===== src/rtl/mem_arbiter.sv =====
// mem_arbiter: shares one single-port RAM between the CPU port and the
// boot-loader port. Each access runs IDLE -> ISSUE -> WAIT -> RESP and ends
// with a one-cycle ready pulse to the port that owns it. Conflicts are
// resolved round-robin on the last owner.
// Optional build macro MEM_ARB_LD_LOCK_EN adds the ld_lock input, which lets
// the loader keep winning conflicts for gap-free boot bursts.
module mem_arbiter #(
  parameter int ADDR_W  = 32,
  parameter int DATA_W  = 32,
  parameter int MEM_LAT = 1    // RAM read latency, 1..4
) (
  input  logic              clk,
  input  logic              rst_n,
  input  logic              cpu_req,
  input  logic              cpu_we,
  input  logic [ADDR_W-1:0] cpu_addr,
  input  logic [DATA_W-1:0] cpu_wdata,
  output logic [DATA_W-1:0] cpu_rdata,
  output logic              cpu_ready,
  input  logic              ld_req,
  input  logic              ld_we,
  input  logic [ADDR_W-1:0] ld_addr,
  input  logic [DATA_W-1:0] ld_wdata,
  output logic [DATA_W-1:0] ld_rdata,
  output logic              ld_ready,
`ifdef MEM_ARB_LD_LOCK_EN
  input  logic              ld_lock,
`endif
  output logic              mem_en,
  output logic              mem_we,
  output logic [ADDR_W-1:0] mem_addr,
  output logic [DATA_W-1:0] mem_wdata,
  input  logic [DATA_W-1:0] mem_rdata
);

  typedef enum logic [1:0] {IDLE, ISSUE, WAIT, RESP} state_t;

  localparam logic OWN_CPU = 1'b0;
  localparam logic OWN_LD  = 1'b1;
  // MEM_LAT-1 is at most 3, so two bits hold every legal count.
  localparam int   CNT_W   = 2;
  localparam logic [CNT_W-1:0] CNT_LOAD = CNT_W'(MEM_LAT - 1);

  state_t              state_q, state_d;
  logic                owner_q, owner_d;
  logic                last_q, last_d;
  logic [CNT_W-1:0]    cnt_q, cnt_d;
  logic [ADDR_W-1:0]   addr_q, addr_d;
  logic                we_q, we_d;
  logic [DATA_W-1:0]   wdata_q, wdata_d;
  logic [DATA_W-1:0]   cpu_rdata_q, cpu_rdata_d;
  logic [DATA_W-1:0]   ld_rdata_q, ld_rdata_d;
  logic                lock_win;
  logic                grant_ld;

  // Loader keeps the RAM on a conflict while locked and it was the last owner.
`ifdef MEM_ARB_LD_LOCK_EN
  assign lock_win = ld_lock & (last_q == OWN_LD);
`else
  assign lock_win = 1'b0;
`endif

  // State and datapath registers; reset abandons any access in flight.
  always_ff @(posedge clk or negedge rst_n) begin
    if (!rst_n) begin
      state_q     <= IDLE;
      owner_q     <= OWN_CPU;
      last_q      <= OWN_LD;
      cnt_q       <= '0;
      addr_q      <= '0;
      we_q        <= 1'b0;
      wdata_q     <= '0;
      cpu_rdata_q <= '0;
      ld_rdata_q  <= '0;
    end else begin
      state_q     <= state_d;
      owner_q     <= owner_d;
      last_q      <= last_d;
      cnt_q       <= cnt_d;
      addr_q      <= addr_d;
      we_q        <= we_d;
      wdata_q     <= wdata_d;
      cpu_rdata_q <= cpu_rdata_d;
      ld_rdata_q  <= ld_rdata_d;
    end
  end

  // Arbitration, access sequencing and output decode.
  always_comb begin
    state_d     = state_q;
    owner_d     = owner_q;
    last_d      = last_q;
    cnt_d       = cnt_q;
    addr_d      = addr_q;
    we_d        = we_q;
    wdata_d     = wdata_q;
    cpu_rdata_d = cpu_rdata_q;
    ld_rdata_d  = ld_rdata_q;
    grant_ld    = 1'b0;
    mem_en      = 1'b0;
    mem_we      = 1'b0;
    cpu_ready   = 1'b0;
    ld_ready    = 1'b0;

    unique case (state_q)
      IDLE: begin
        if (cpu_req || ld_req) begin
          grant_ld = ld_req && (!cpu_req || (last_q == OWN_CPU) || lock_win);
          owner_d  = grant_ld;
          last_d   = grant_ld;
          addr_d   = grant_ld ? ld_addr  : cpu_addr;
          we_d     = grant_ld ? ld_we    : cpu_we;
          wdata_d  = grant_ld ? ld_wdata : cpu_wdata;
          state_d  = ISSUE;
        end
      end
      ISSUE: begin
        mem_en  = 1'b1;
        mem_we  = we_q;
        cnt_d   = CNT_LOAD;
        state_d = WAIT;
      end
      WAIT: begin
        if (cnt_q == '0) begin
          if (!we_q) begin
            if (owner_q == OWN_LD) ld_rdata_d  = mem_rdata;
            else                   cpu_rdata_d = mem_rdata;
          end
          state_d = RESP;
        end else begin
          cnt_d = cnt_q - 1'b1;
        end
      end
      RESP: begin
        cpu_ready = (owner_q == OWN_CPU);
        ld_ready  = (owner_q == OWN_LD);
        state_d   = IDLE;
      end
      default: state_d = IDLE;
    endcase
  end

  assign mem_addr  = addr_q;
  assign mem_wdata = wdata_q;
  assign cpu_rdata = cpu_rdata_q;
  assign ld_rdata  = ld_rdata_q;

endmodule


===== config.mk =====
export PLATFORM = asap7
export DESIGN_NAME = mem_arbiter
export DESIGN_NICKNAME = d
export VERILOG_FILES = /design/src/rtl/mem_arbiter.sv
export SDC_FILE = /design/constraint.sdc
export NUM_CORES = 1
export LEC_CHECK = 0
export ABC_AREA = 1
export BUFFER_PORTS_ARGS = -buffer_cell BUFx4_ASAP7_75t_R
export CORE_MARGIN = 1.2
export CORE_UTILIZATION = 50
export CORNER = BC
export DETAILED_ROUTE_END_ITERATION = 12
export MAX_ROUTING_LAYER = M5
export PLACE_DENSITY = 0.79
export SYNTH_ARGS = -nofsm -noshare
export SYNTH_HDL_FRONTEND = slang
export SYNTH_SLANG_ARGS = --single-unit

===== constraint.sdc =====
# times in ps, capacitances in fF
create_clock -name clk -period 410 [get_ports clk]
set_input_delay 102.5 -clock clk [delete_from_list [all_inputs] [get_ports clk]]
set_output_delay 102.5 -clock clk [all_outputs]
set_load 5 [all_outputs]

==> Word-level counts from Yosys, hierarchy flattened <==
Cells that the tools add are included.
{ "op_classes": {"addsub": 1, "n_eq_ne": 6, "muxes": 12, "bitwise_logic": 3, "reduce_logical": 12} }
{ "ops": {"columns": ["op", "n"], "rows": [
  ["two-way mux 32 bit", 2],
  ["case mux 2 bit (4 select lines)", 1],
  ["AND reduction 4 bit", 2],
  ["two-way mux 2 bit", 3],
  ["inequality test 2 bit, second input constant", 3],
  ["AND reduction 2 bit", 3],
  ["two-way mux 1 bit", 5],
  ["== test 2 bit, second input constant", 2],
  ["zero test 2 bit", 2],
  ["case mux 2 bit (2 select lines)", 1],
  ["inverter 1 bit", 3],
  ["== test 2 x 1 -> 1 bit, second input constant", 1],
  ["logical OR 1 bit", 2],
  ["nonzero test 2 bit", 1],
  ["subtractor 2 x 1 -> 2 bit, second input constant", 1],
  ["logical AND 1 bit", 1],
  ["zero test 1 bit", 1]
]} }
{ "totals": {"regBits": 135, "inputBits": 166, "output_inout_bits": 132, "wordCells": 43} }

==> Depth between registers and ports, before layout <==
Gate-level depths: netlist of the first run.
{ "logic_depth": {"ltp_word": 4, "ltp_mapped": 7, "ltp_nobuf": 5} }

==> Least setup slack after synthesis of the first run <==
OpenSTA, ideal clock, no wires.
{ "synth_path": {"path_type": "input to register", "start": "input port ld_req", "end": "register addr_q[17], in the netlist mem_addr[17]", "setup_ps": 15.1, "t_arrival_ps": 196.0, "required_time_ps": 394.9, "slack_ps": 198.9, "stages": 7, "path_buffers": 2, "cell_sequence": "NOR2x1 NOR2x2 INVx2 BUFx3 BUFx4f NAND2x1 OAI21x1"} }
{ "synth_via": {"elab_chain_len": 2, "elab_cells_between_ends": 4, "classes_between": "mux: 1; reduce/logical: 3"} }
{ "synth_rtl": {"columns": ["item", "line_no", "source"], "rows": [
  ["from (decl)", "20", "input logic ld_req,"],
  ["logical AND 1 bit / logical OR 1 bit (equally long branches)", "108, 107", null],
  ["two-way mux 32 bit / AND reduction 2 bit (equally long branches)", null, null],
  ["to (signal assigned)", "80", "addr_q <= addr_d;"],
  ["to (decl)", "48", "logic [ADDR_W-1:0] addr_q, addr_d;"]
]} }
Parallel ways exist; a longest one is shown, timed or not.
A chain may end at the register's enable or synchronous reset.

==> Final worst setup path of the first run <==
{ "layout_path": {"start": "register state_q[1]", "end": "output port mem_we"} }
{ "layout_via": {"elab_chain_len": 2} }
{ "layout_rtl": {"columns": ["item", "line_no", "source"], "rows": [
  ["from (decl)", "44", "state_t state_q, state_d;"],
  ["from (signal assigned)", "76", "state_q <= state_d;"],
  ["== test 2 x 1 -> 1 bit", "105", "unique case (state_q)"],
  ["two-way mux 1 bit", "105", null],
  ["to (decl)", "30", "output logic mem_we,"]
]} }
Every way passes these cells.

==> impl_results.rst, run 1 <==
.. list-table::
   :header-rows: 1

   * - Metric
     - Value
   * - Run status
     - complete, no violations
   * - Setup_tns
     - 0 ps
   * - Clock transition at the registers of the reported paths
     - 12 ps
   * - Leak
     - 79.9 nW
   * - IO Count
     - 298
   * - Total power divided by cell area
     - 23,700 nW/µm²
   * - Global-route wire length before repair
     - 4.33 mm
   * - Horiz. Die Dim
     - 17.7 µm
   * - Layout net count
     - 1,445
   * - Clock tree from TritonCTS
     - done
   * - Number of nets with antenna violations after routing
     - 0
   * - Number of design-rule violations left by the first detailed-router iteration
     - 117
   * - Slew margin rel.
     - 0.433
   * - Die outline area
     - 315 µm²
   * - Routed vias/inst
     - 6.18
   * - Clock Skews
     - 3.70 ps
   * - Filler Cells Inserted
     - 1,231
   * - Setup repair bufs after CTS
     - 0
   * - Fraction of final layout cells with drive strength greater than 1
     - 0.323
   * - Yosys Warn Count
     - 1
   * - CTS Buf Count
     - 17
   * - Iteration count of the initial detailed-routing pass
     - 4
   * - # setup viols final
     - 0
   * - TritonCTS sink count
     - 135
   * - Startpoint of the worst register-to-register path
     - owner_q$_DFFE_PN0P_
   * - Final Hold Viols
     - 0
   * - Dominant delay contributor by cell family on the critical path
     - flip-flops
   * - Achievable frequency
     - 3.51 GHz
   * - Setup repair after global routing missed its margin
     - no
   * - Worst r2r dst
     - cpu_rdata[28]$_DFFE_PN0P_
   * - Peak supply drop
     - 8.88 mV
   * - Total congestion overflow after global routing
     - 0
   * - Total wire length
     - 2.72 mm
   * - Antenna diode instance count
     - 0
   * - Bufs on Longest Clock Path
     - 2
   * - Global placement routability congestion
     - 0.580
   * - Final worst path period share
     - 0.694
   * - Hold/Removal Path Class
     - flip-flop to flip-flop
   * - Vias
     - 8,675
   * - Register-to-register setup slack
     - 135 ps
   * - Largest net degree at the start of global routing
     - 74
   * - Worst hold path startpoint
     - last_q$_DFFE_PN1P_
   * - Std-Cell Rows
     - 56
   * - Pre-CTS setup slack
     - 143 ps
   * - Overall die height
     - 17.7 µm
   * - Data arrival time of the worst path
     - 182 ps
   * - Distinct cell type count after synthesis
     - 20
   * - Area of the core
     - 231 µm²
   * - Clock insertion delay at the later pin of the skew report
     - 62 ps
   * - Flip-flop and latch count after synthesis
     - 135
   * - Gr usage total
     - 0.139
   * - Synthesized instance count
     - 873
   * - Post-cts hold buffer count
     - 0
   * - Depth of the most critical reg-to-reg path
     - 4
   * - Area growth from synthesis to layout
     - 34.9%
   * - Minimum clock period
     - 285 ps
   * - CTS H-tree lvls
     - 4
   * - Critical Path End Type
     - output port
   * - Via count of the first global-routing pass
     - 8,274
   * - Delay contributed by the slowest stage of the critical path
     - 58 ps
   * - Critical-path cell with the highest stage delay
     - DFFASRHQNx1_ASAP7_75t_R
   * - Mean routed wirelength per cell
     - 1.93 µm
   * - Maximum fanout count along the critical path
     - 5
   * - Number of instances resized during post-cts repair
     - 0
   * - Data required, critical path
     - 308 ps
   * - Effective utilization at floorplan
     - 0.509
   * - Worst-case setup margin in the final layout
     - 125 ps
   * - Critical path type
     - flip-flop to output port
   * - Avg Cell Area, Syn
     - 0.135 µm²
   * - Critical path startpoint category
     - flip-flop
   * - Max-Cap Viols
     - 0
   * - Count of buffering cells on the critical path with inverters included
     - 1
   * - Post-detailed-route DRC marker count
     - 0
   * - Number of pins with negative max-slew slack in the final report
     - 0
   * - Buffers on Ports
     - 297
   * - Cell chain of the critical path
     - NAND2x1, NOR2x1, BUFx4
   * - Final HPWL DP
     - 2.09 mm
   * - Seq/Total Area, Yosys
     - 0.435
   * - Tightest Pin Transition
     - 182 ps
   * - Number of cells on the worst hold path
     - 1
   * - Hold-critical path endpoint
     - last_q$_DFFE_PN1P_
   * - Cell area after technology mapping
     - 118 µm²
   * - Root buffer selected by CTS
     - BUFx4_ASAP7_75t_R
## final cells by class
cell class / instances / area, µm² / share of cell area
clock buffer: 20 / 4.01 / 0.0253
clock inverter: 12 / 1.28 / 0.00809
inverter: 206 / 9.11 / 0.0574
multi-input combinational: 475 / 52.3 / 0.329
sequential: 135 / 51.2 / 0.323
tap: 112 / 3.27 / 0.0206
tie: 135 / 5.90 / 0.0372
timing repair buffer: 309 / 31.7 / 0.199
## metrics by stage
step / instances / power [mW] / util / hold WS, ps / area, µm²
floorplan: 1007 / 2.67 / - / 37.0 / 123
global placement: 1372 / 3.25 / 0.664 / 38.5 / 153
detailed placement: 1372 / 3.26 / 0.664 / 39.0 / 153
CTS: 1404 / 3.78 / 0.687 / 39.7 / 159
global route: 1404 / 3.89 / 0.687 / 40.4 / 159
finish: 1404 / 3.76 / 0.687 / 39.7 / 159
## power breakdown
part / total [mW] / switching [mW] / internal [mW]
sequential: 0.950 / 0.0833 / 0.866
combinational: 2.29 / 1.46 / 0.836
clock: 0.518 / 0.226 / 0.292
## flip-flops by register name, summed over array words and instances, names as in the netlist
register,cells
ld_rdata,32
state_q,2
owner_q,1
mem_wdata,32
we_q,1
cpu_rdata,32
cnt_q,2
last_q,1
mem_addr,32
## cells in the final DEF, fill, tap and decap left out, drive strengths merged, types with 2 or more instances in the layout
| master | synthesis | final |
|---|---|---|
| AND2 | 66 | 66 |
| AND3 | 2 | 2 |
| BUF | 56 | 329 |
| DFFASRHQN | 135 | 135 |
| INV | 206 | 217 |
| NAND2 | 137 | 137 |
| NAND3 | 64 | 64 |
| NOR2 | 6 | 6 |
| OAI21 | 197 | 197 |
| TIEHI | 1 | 135 |
## worst max-delay path by stage
stage | start | to | cells past startpoint
global route | state_q[1]$_DFFE_PN0P_ | mem_we | 3
detailed placement | owner_q$_DFFE_PN0P_ | cpu_rdata[28]$_DFFE_PN0P_ | 4
floorplan | ld_req | mem_addr[17]$_DFFE_PN0P_ | 7
finish | state_q[1]$_DFFE_PN0P_ | mem_we | 3
CTS | state_q[1]$_DFFE_PN0P_ | mem_we | 3
global placement | cpu_req | mem_addr[20]$_DFFE_PN0P_ | 7
## worst register-to-register path, delay by kind of cell (launching register included)
| kind | cells | stage delay [ps] |
|---|---|---|
| DFF | 1 | 58 |
| AOI/OAI and AO/OA | 1 | 46 |
| and+or+nand+nor | 2 | 93 |
| buffers and inverters | 1 | 70 |
## synth_stat cells
cell	count	area share
TIEHIx1_ASAP7_75t_R	1	0.00037
OAI21x1_ASAP7_75t_R	197	0.20
NAND2x1_ASAP7_75t_R	137	0.10
BUFx5_ASAP7_75t_R	1	0.00099
DFFASRHQNx1_ASAP7_75t_R	135	0.44
AOI21x1_ASAP7_75t_R	1	0.00099
BUFx4f_ASAP7_75t_R	4	0.0040
NAND3x1_ASAP7_75t_R	64	0.087
NOR2x2_ASAP7_75t_R	2	0.0025
BUFx6f_ASAP7_75t_R	9	0.011
AND3x1_ASAP7_75t_R	2	0.0015
BUFx2_ASAP7_75t_R	29	0.018
INVx2_ASAP7_75t_R	4	0.0020
INVx1_ASAP7_75t_R	201	0.075
BUFx3_ASAP7_75t_R	13	0.0097
OA211x2_ASAP7_75t_R	1	0.00099
NOR2x1_ASAP7_75t_R	4	0.0030
OR4x1_ASAP7_75t_R	1	0.00087
INVx4_ASAP7_75t_R	1	0.00074
AND2x2_ASAP7_75t_R	66	0.049
## kinds of logic after synthesis
| logic type | share of synthesized area |
|---|---|
| and+or+nand+nor | 0.246 |
| DFF | 0.435 |
| AOI/OAI and AO/OA | 0.197 |
| other | 0.000372 |
| buffers and inverters | 0.121 |
## per-layer routing
layer	vias up	part of all wire	wire length (µm)	global-route usage
M7	-	0	0	-
M6	0	0	0	-
M5	0	0.061	165	0.0435
M4	178	0.14	373	0.0628
M3	579	0.44	1200	0.192
M2	4606	0.36	971	0.231
M1	3312	-	-	-
(Power assumes the default switching activity.)
==> run 2, diff against run 1 <==
CORE_UTILIZATION = 48   (was 50)
clock period = 250 ps   (was 410 ps; I/O delays follow)
==> run 2 against run 1 <==
Compared with the run above: sequential share of layout area decreased by 0.33 points; design area is 1.0% higher; worst hold slack got worse by 30 ps; worst setup slack got worse by 110 ps; routed wire length fell by 0.26%; via count shrank 0.47%; critical path type unchanged.
==> impl_results.rst, run 2 (synthesized netlist as in run 1, its figures left out) <==
.. list-table::
   :header-rows: 1

   * - Metric
     - Value
   * - Run status
     - complete, no violations
   * - Global-route wire length before repair
     - 4.28 mm (-1.2%)
   * - Post-detailed-route DRC marker count
     - 0 (unchanged)
   * - Critical path startpoint category
     - flip-flop
   * - CTS Buf Count
     - 17 (unchanged)
   * - Clock insertion delay at the later pin of the skew report
     - 61 ps (about the same)
   * - Layout net count
     - 1,460 (+1.0%)
   * - Horiz. Die Dim
     - 18.1 µm (+1.8%)
   * - Total congestion overflow after global routing
     - 0 (unchanged)
   * - Delay contributed by the slowest stage of the critical path
     - 50 ps (-8 ps)
   * - Slew margin rel.
     - 0.445 (+0.0121)
   * - Clock tree from TritonCTS
     - done
   * - TritonCTS sink count
     - 135 (unchanged)
   * - Largest net degree at the start of global routing
     - 70 (-5.4%)
   * - Via count of the first global-routing pass
     - 8,239 (-0.42%)
   * - Filler Cells Inserted
     - 1,252 (+1.7%)
   * - Critical-path cell with the highest stage delay
     - DFFASRHQNx1_ASAP7_75t_R
   * - Root buffer selected by CTS
     - BUFx4_ASAP7_75t_R
   * - Area of the core
     - 240 µm² (+3.9%)
   * - Total area of multi-input combinational cells
     - 52.3 µm² (+0.11%)
   * - Cell chain of the critical path
     - INVx2, NAND2x2, NOR2x1, BUFx4
   * - Register-to-register setup slack
     - 43 ps (-93 ps)
   * - Data arrival time of the worst path
     - 177 ps (-5 ps)
   * - Area growth from synthesis to layout
     - 36.3%
   * - Global placement routability congestion
     - 0.585 (+0.86%)
   * - Hold/Removal Path Class
     - input port to async pin
   * - Final worst path period share
     - 0.957
   * - Total power divided by cell area
     - 38,500 nW/µm² (+62%)
   * - Mean routed wirelength per cell
     - 1.91 µm (-1.3%)
   * - Tightest Pin Transition
     - 178 ps (-3.89 ps)
   * - Final hold slack
     - 9.35 ps (-30.4 ps)
   * - Iteration count of the initial detailed-routing pass
     - 4 (unchanged)
   * - Critical path type
     - flip-flop to output port
   * - Bufs on Longest Clock Path
     - 2 (unchanged)
   * - Worst-case setup margin in the final layout
     - 10.6 ps (-115 ps)
   * - Vias
     - 8,634 (-0.47%)
   * - # setup viols final
     - 0 (unchanged)
   * - Startpoint of the worst register-to-register path
     - state_q[1]$_DFFE_PN0P_
   * - Buffers on Ports
     - 297 (unchanged)
   * - Pre-CTS setup slack
     - 51.6 ps (-91.3 ps)
   * - Total Power Consumption
     - 6.17 mW (+64%)
   * - IO Count
     - 298 (unchanged)
   * - Maximum fanout count along the critical path
     - 5 (unchanged)
   * - Gr usage total
     - 0.133 (-0.00551)
   * - Final Hold Viols
     - 0 (unchanged)
   * - Effective utilization at floorplan
     - 0.490 (-0.0193)
   * - Number of cells in the finished layout apart from fillers
     - 1,419 (+1.1%)
   * - Antenna diode instance count
     - 0 (unchanged)
   * - Most frequent standard cell in the layout excluding fill and tap cells
     - BUFx4_ASAP7_75t_R
   * - Number of nets with antenna violations after routing
     - 0 (unchanged)
   * - Clock Skews
     - 4.37 ps (+0.673 ps)
   * - Setup repair after global routing missed its margin
     - no
   * - Total wire length
     - 2.71 mm (-0.26%)
   * - Clock transition at the registers of the reported paths
     - 12 ps (about the same)
   * - Combined flip-flop and latch cell area
     - 51.2 µm² (unchanged)
   * - Achievable frequency
     - 4.18 GHz
   * - Number of pins with negative max-slew slack in the final report
     - 0 (unchanged)
   * - Max-Cap Viols
     - 0 (unchanged)
   * - Minimum clock period
     - 239 ps
   * - Fraction of final layout cells with drive strength greater than 1
     - 0.330 (+0.00751)
   * - Origin of the worst setup path
     - state_q[0]$_DFFE_PN0P_
   * - Peak supply drop
     - 15.2 mV (+71%)
   * - Overall die height
     - 18.1 µm (+1.8%)
   * - Std-Cell Rows
     - 57 (+1.8%)
   * - Count of buffering cells on the critical path with inverters included
     - 2 (+1)
   * - Data required, critical path
     - 188 ps (-120 ps)
   * - Final HPWL DP
     - 2.12 mm (+1.7%)
   * - Leak
     - 81.7 nW (+2.3%)
   * - Die outline area
     - 326 µm² (+3.6%)
   * - Most frequent cells in the layout
     - 298 x BUFx4_ASAP7_75t_R, 201 x INVx1_ASAP7_75t_R, 197 x OAI21x1_ASAP7_75t_R
   * - Dominant delay contributor by cell family on the critical path
     - flip-flops
   * - Placed insts
     - 1,386 (+1.0%)
   * - Setup_tns
     - 0 ps (unchanged)
   * - Critical Path End Type
     - output port
   * - CTS H-tree lvls
     - 4 (unchanged)
   * - Routed vias/inst
     - 6.08 (-1.5%)
   * - Number of design-rule violations left by the first detailed-router iteration
     - 149 (+27%)
run 2: layout make-up:
cell class	count	area share
multi-input cells	475	0.326
flip-flops and latches	135	0.319
repair buffers	324	0.210
inverters	206	0.0568
tie cells	135	0.0368
clock buffers	20	0.0246
well taps	114	0.0207
clock inverters	10	0.00528
run 2: path summary, 6_finish.rpt:
| path | to | cells after the start |
|---|---|---|
| worst max-delay path | mem_we | 4 |
| worst min-delay path | cpu_rdata[22]$_DFFE_PN0P_ | 1 |
| worst max register to register | cpu_rdata[23]$_DFFE_PN0P_ | 6 |
| worst min register to register | last_q$_DFFE_PN1P_ | 1 |
| max in group asynchronous | mem_addr[3]$_DFFE_PN0P_ | 2 |
| min in group clk | mem_wdata[30]$_DFFE_PN0P_ | 3 |
run 2: report_power, final:
group / switching [mW] / internal, mW / leakage, nW
clock network: 0.351 / 0.463 / 4.36
logic: 2.41 / 1.40 / 61.7
registers: 0.133 / 1.42 / 15.6
total: 2.89 / 3.28 / 81.7
run 2: through the flow:
| stage | util | area (µm²) |
|---|---|---|
| final | 0.667 | 160 |
| after global routing | 0.667 | 160 |
| after CTS | 0.666 | 160 |
| after detailed placement | 0.646 | 155 |
| after global placement | 0.646 | 155 |
| after floorplan | - | 123 |
run 2: routing by layer:
layer  vias up  wire [µm]  global-route usage  share of wire
M7           -          0                   -              0
M3         586       1200               0.186           0.44
M4         157        416              0.0694           0.15
M2        4551        937               0.219           0.35
M5           0        156              0.0343          0.058
M1        3340          -                   -              -
M6           0          0                   -              0
run 2: timing repair:
item / in CTS / in global routing
gates resized for setup: 0 / 1
setup buffers: 0 / 3
hold buffers: 0 / 0
setup endpoints to repair: 0 / 2
run 2: worst reg2reg max path, stage delays in order (launching register included):
cell	delay, ps
DFFASRHQNx1_ASAP7_75t_R	56
BUFx3_ASAP7_75t_R	20
NOR2x1_ASAP7_75t_R	11
NAND2x2_ASAP7_75t_R	41
BUFx6f_ASAP7_75t_R	35
OAI21x1_ASAP7_75t_R	16
NAND2x1_ASAP7_75t_R	13
==> run 3, diff against run 2 <==
CORE_MARGIN = 1.5   (was 1.2)
PLACE_DENSITY = 0.85   (was 0.79)
REMOVE_ABC_BUFFERS = 1   (was default)
==> run 3 against run 2 <==
Compared with the run above: worst hold slack worse by 0.074 ps; worst setup slack got worse by 1.7 ps; sequential cell count did not move; global-route usage down 0.079 points; critical path type unchanged; critical endpoint unchanged; highest routed layer unchanged.
==> impl_results.rst, run 3 (synthesized netlist as in run 1, its figures left out) <==
.. list-table::
   :header-rows: 1

   * - Metric
     - Value
   * - Mean routed wirelength per cell
     - 2.01 µm (+5.3%)
   * - Iteration count of the initial detailed-routing pass
     - 4 (unchanged)
   * - Setup repair after global routing missed its margin
     - no
   * - Horiz. Die Dim
     - 18.7 µm (+3.3%)
   * - Data arrival time of the worst path
     - 179 ps (+2 ps)
   * - Global-route wire length before repair
     - 4.47 mm (+4.4%)
   * - Data required, critical path
     - 188 ps (about the same)
   * - Layout net count
     - 1,468 (+0.55%)
   * - Maximum fanout count along the critical path
     - 5 (unchanged)
   * - Buffers on Ports
     - 297 (unchanged)
   * - Effective utilization at floorplan
     - 0.490 (unchanged)
   * - Global placement routability congestion
     - 0.636 (+8.8%)
   * - Peak supply drop
     - 17.9 mV (+18%)
   * - Gr usage total
     - 0.132 (-0.000788)
   * - Hold/Removal Path Class
     - input port to async pin
   * - Filler Cells Inserted
     - 1,264 (+0.96%)
   * - Number of design-rule violations left by the first detailed-router iteration
     - 119 (-20%)
   * - CTS Buf Count
     - 17 (unchanged)
   * - Critical path startpoint category
     - flip-flop
   * - Post-cts hold buffer count
     - 0 (unchanged)
   * - Worst r2r dst
     - mem_addr[18]$_DFFE_PN0P_
   * - Minimum clock period
     - 241 ps (+1.71 ps)
   * - Area growth from synthesis to layout
     - 36.5%
   * - Fraction of final layout cells with drive strength greater than 1
     - 0.334 (+0.00332)
   * - Total congestion overflow after global routing
     - 0 (unchanged)
   * - Pre-CTS setup slack
     - 41.7 ps (-9.93 ps)
   * - Depth of the most critical reg-to-reg path
     - 6 (unchanged)
   * - Final standard cell area without fillers
     - 161 µm² (+0.19%)
   * - Startpoint of the worst register-to-register path
     - state_q[1]$_DFFE_PN0P_
   * - TritonCTS sink count
     - 135 (unchanged)
   * - Area after detailed placement
     - 155 µm² (+0.19%)
   * - Tightest Pin Transition
     - 151 ps (-27.2 ps)
   * - # setup viols final
     - 0 (unchanged)
   * - Post-detailed-route DRC marker count
     - 0 (unchanged)
   * - Antenna diode instance count
     - 0 (unchanged)
   * - Total area of multi-input combinational cells
     - 52.3 µm² (-0.11%)
   * - Std-Cell Rows
     - 57 (unchanged)
   * - Register-to-register setup slack
     - 39 ps (-4 ps)
   * - Vias
     - 8,662 (+0.32%)
   * - Overall die height
     - 18.7 µm (+3.3%)
   * - Number of nets with antenna violations after routing
     - 0 (unchanged)
   * - Total Power Consumption
     - 6.22 mW (+0.69%)
   * - Most frequent cells in the layout
     - 298 x BUFx4_ASAP7_75t_R, 201 x INVx1_ASAP7_75t_R, 197 x OAI21x1_ASAP7_75t_R, 136 x NAND2x1_ASAP7_75t_R
   * - Most frequent standard cell in the layout excluding fill and tap cells
     - BUFx4_ASAP7_75t_R
   * - Clock insertion delay at the later pin of the skew report
     - 61 ps (about the same)
   * - Critical path type
     - flip-flop to output port
   * - Total wire length
     - 2.87 mm (+5.9%)
   * - Run status
     - complete, no violations
   * - Final worst path period share
     - 0.964 (+0.00686)
   * - Die outline area
     - 348 µm² (+6.8%)
   * - Clock transition at the registers of the reported paths
     - 12 ps (about the same)
   * - Number of instances resized during post-cts repair
     - 0 (unchanged)
   * - Largest net degree at the start of global routing
     - 40 (-43%)
   * - Critical Path End Type
     - output port
   * - Bufs on Longest Clock Path
     - 2 (unchanged)
   * - Root buffer selected by CTS
     - BUFx4_ASAP7_75t_R
   * - Routed vias/inst
     - 6.07 (-0.24%)
   * - Clock tree from TritonCTS
     - done
   * - Final HPWL DP
     - 2.30 mm (+8.6%)
   * - Number of pins with negative max-slew slack in the final report
     - 0 (unchanged)
   * - Max-Cap Viols
     - 0 (unchanged)
   * - Via count of the first global-routing pass
     - 8,358 (+1.4%)
   * - IO Count
     - 298 (unchanged)
   * - Total power divided by cell area
     - 38,700 nW/µm² (+0.50%)
   * - Worst-case setup margin in the final layout
     - 8.93 ps (-1.71 ps)
   * - Leak
     - 81.8 nW (+0.10%)
   * - Slew margin rel.
     - 0.530 (+0.0849)
   * - Achievable frequency
     - 4.15 GHz (-0.71%)
   * - Combined flip-flop and latch cell area
     - 51.2 µm² (unchanged)
   * - Final Hold Viols
     - 0 (unchanged)
   * - Clock Skews
     - 3.65 ps (-0.725 ps)
   * - CTS H-tree lvls
     - 4 (unchanged)
   * - Area of the core
     - 240 µm² (unchanged)
==> run 3: changes by cell type in the layout (fill, tap and decap cells not counted), sizes merged <==
cell / before / now
BUF: 344 / 352
==> run 3: worst max path at each step <==
| stage | depth (start not counted) | to | start | slack (ps) |
|---|---|---|---|---|
| 6_report | 4 | mem_we | state_q[0]$_DFFE_PN0P_ | 9 |
| 5_1_grt | 4 | mem_we | state_q[0]$_DFFE_PN0P_ | 0.5 |
| 3_5_place_dp | 7 | mem_addr[0]$_DFFE_PN0P_ | ld_req | 42 |
| 4_1_cts | 4 | mem_we | state_q[0]$_DFFE_PN0P_ | 4 |
| 2_1_floorplan | 5 | mem_addr[0]$_DFFE_PN0P_ | ld_req | -171 |
| 3_3_place_gp | 7 | mem_wdata[27]$_DFFE_PN0P_ | cpu_req | 45 |
==> run 3: repair_timing <==
action / CTS / global route
hold endpoints to repair: 0 / 0
endpoints found under the setup margin: 0 / 2
setup buffers: 0 / 3
==> run 3: critical path: stages, from the launching register on <==
cell                     delay, ps
DFFASRHQNx1_ASAP7_75t_R         50
INVx2_ASAP7_75t_R               14
NAND2x1_ASAP7_75t_R             20
NOR2x1_ASAP7_75t_R              10
BUFx4_ASAP7_75t_R               23
==> run 3: where the power goes <==
group	internal, mW	leakage (nW)	switching (mW)	total (mW)
Sequential	1.42	15.6	0.134	1.55
Clock	0.472	4.45	0.353	0.825
Combinational	1.41	61.7	2.43	3.84
Total	3.30	81.8	2.91	6.22
==> run 3: layout make-up <==
cell class,instances,area share
clock buffer,20,0.0250
clock inverter,10,0.00536
inverter,206,0.0567
multi-input combinational,475,0.325
sequential,135,0.319
tap,114,0.0207
tie,135,0.0368
timing repair buffer,332,0.211
==> run 3: metal layers <==
metal	track usage	routed length, µm	up-vias
M1	-	-	3356
M2	0.219	980	4523
M3	0.178	1230	669
M4	0.0813	543	114
M5	0.0295	117	0
M6	-	0	0
M7	-	0	-
==> run 3: per-stage QoR <==
stage	util	instances	setup TNS, ps	hold WS, ps
after floorplan	-	951	-19668	36.7
after global placement	0.647	1394	0	38.2
after detailed placement	0.647	1394	0	39.6
after CTS	0.668	1424	0	12.5
after global routing	0.669	1427	0	7.64
final	0.669	1427	0	9.28
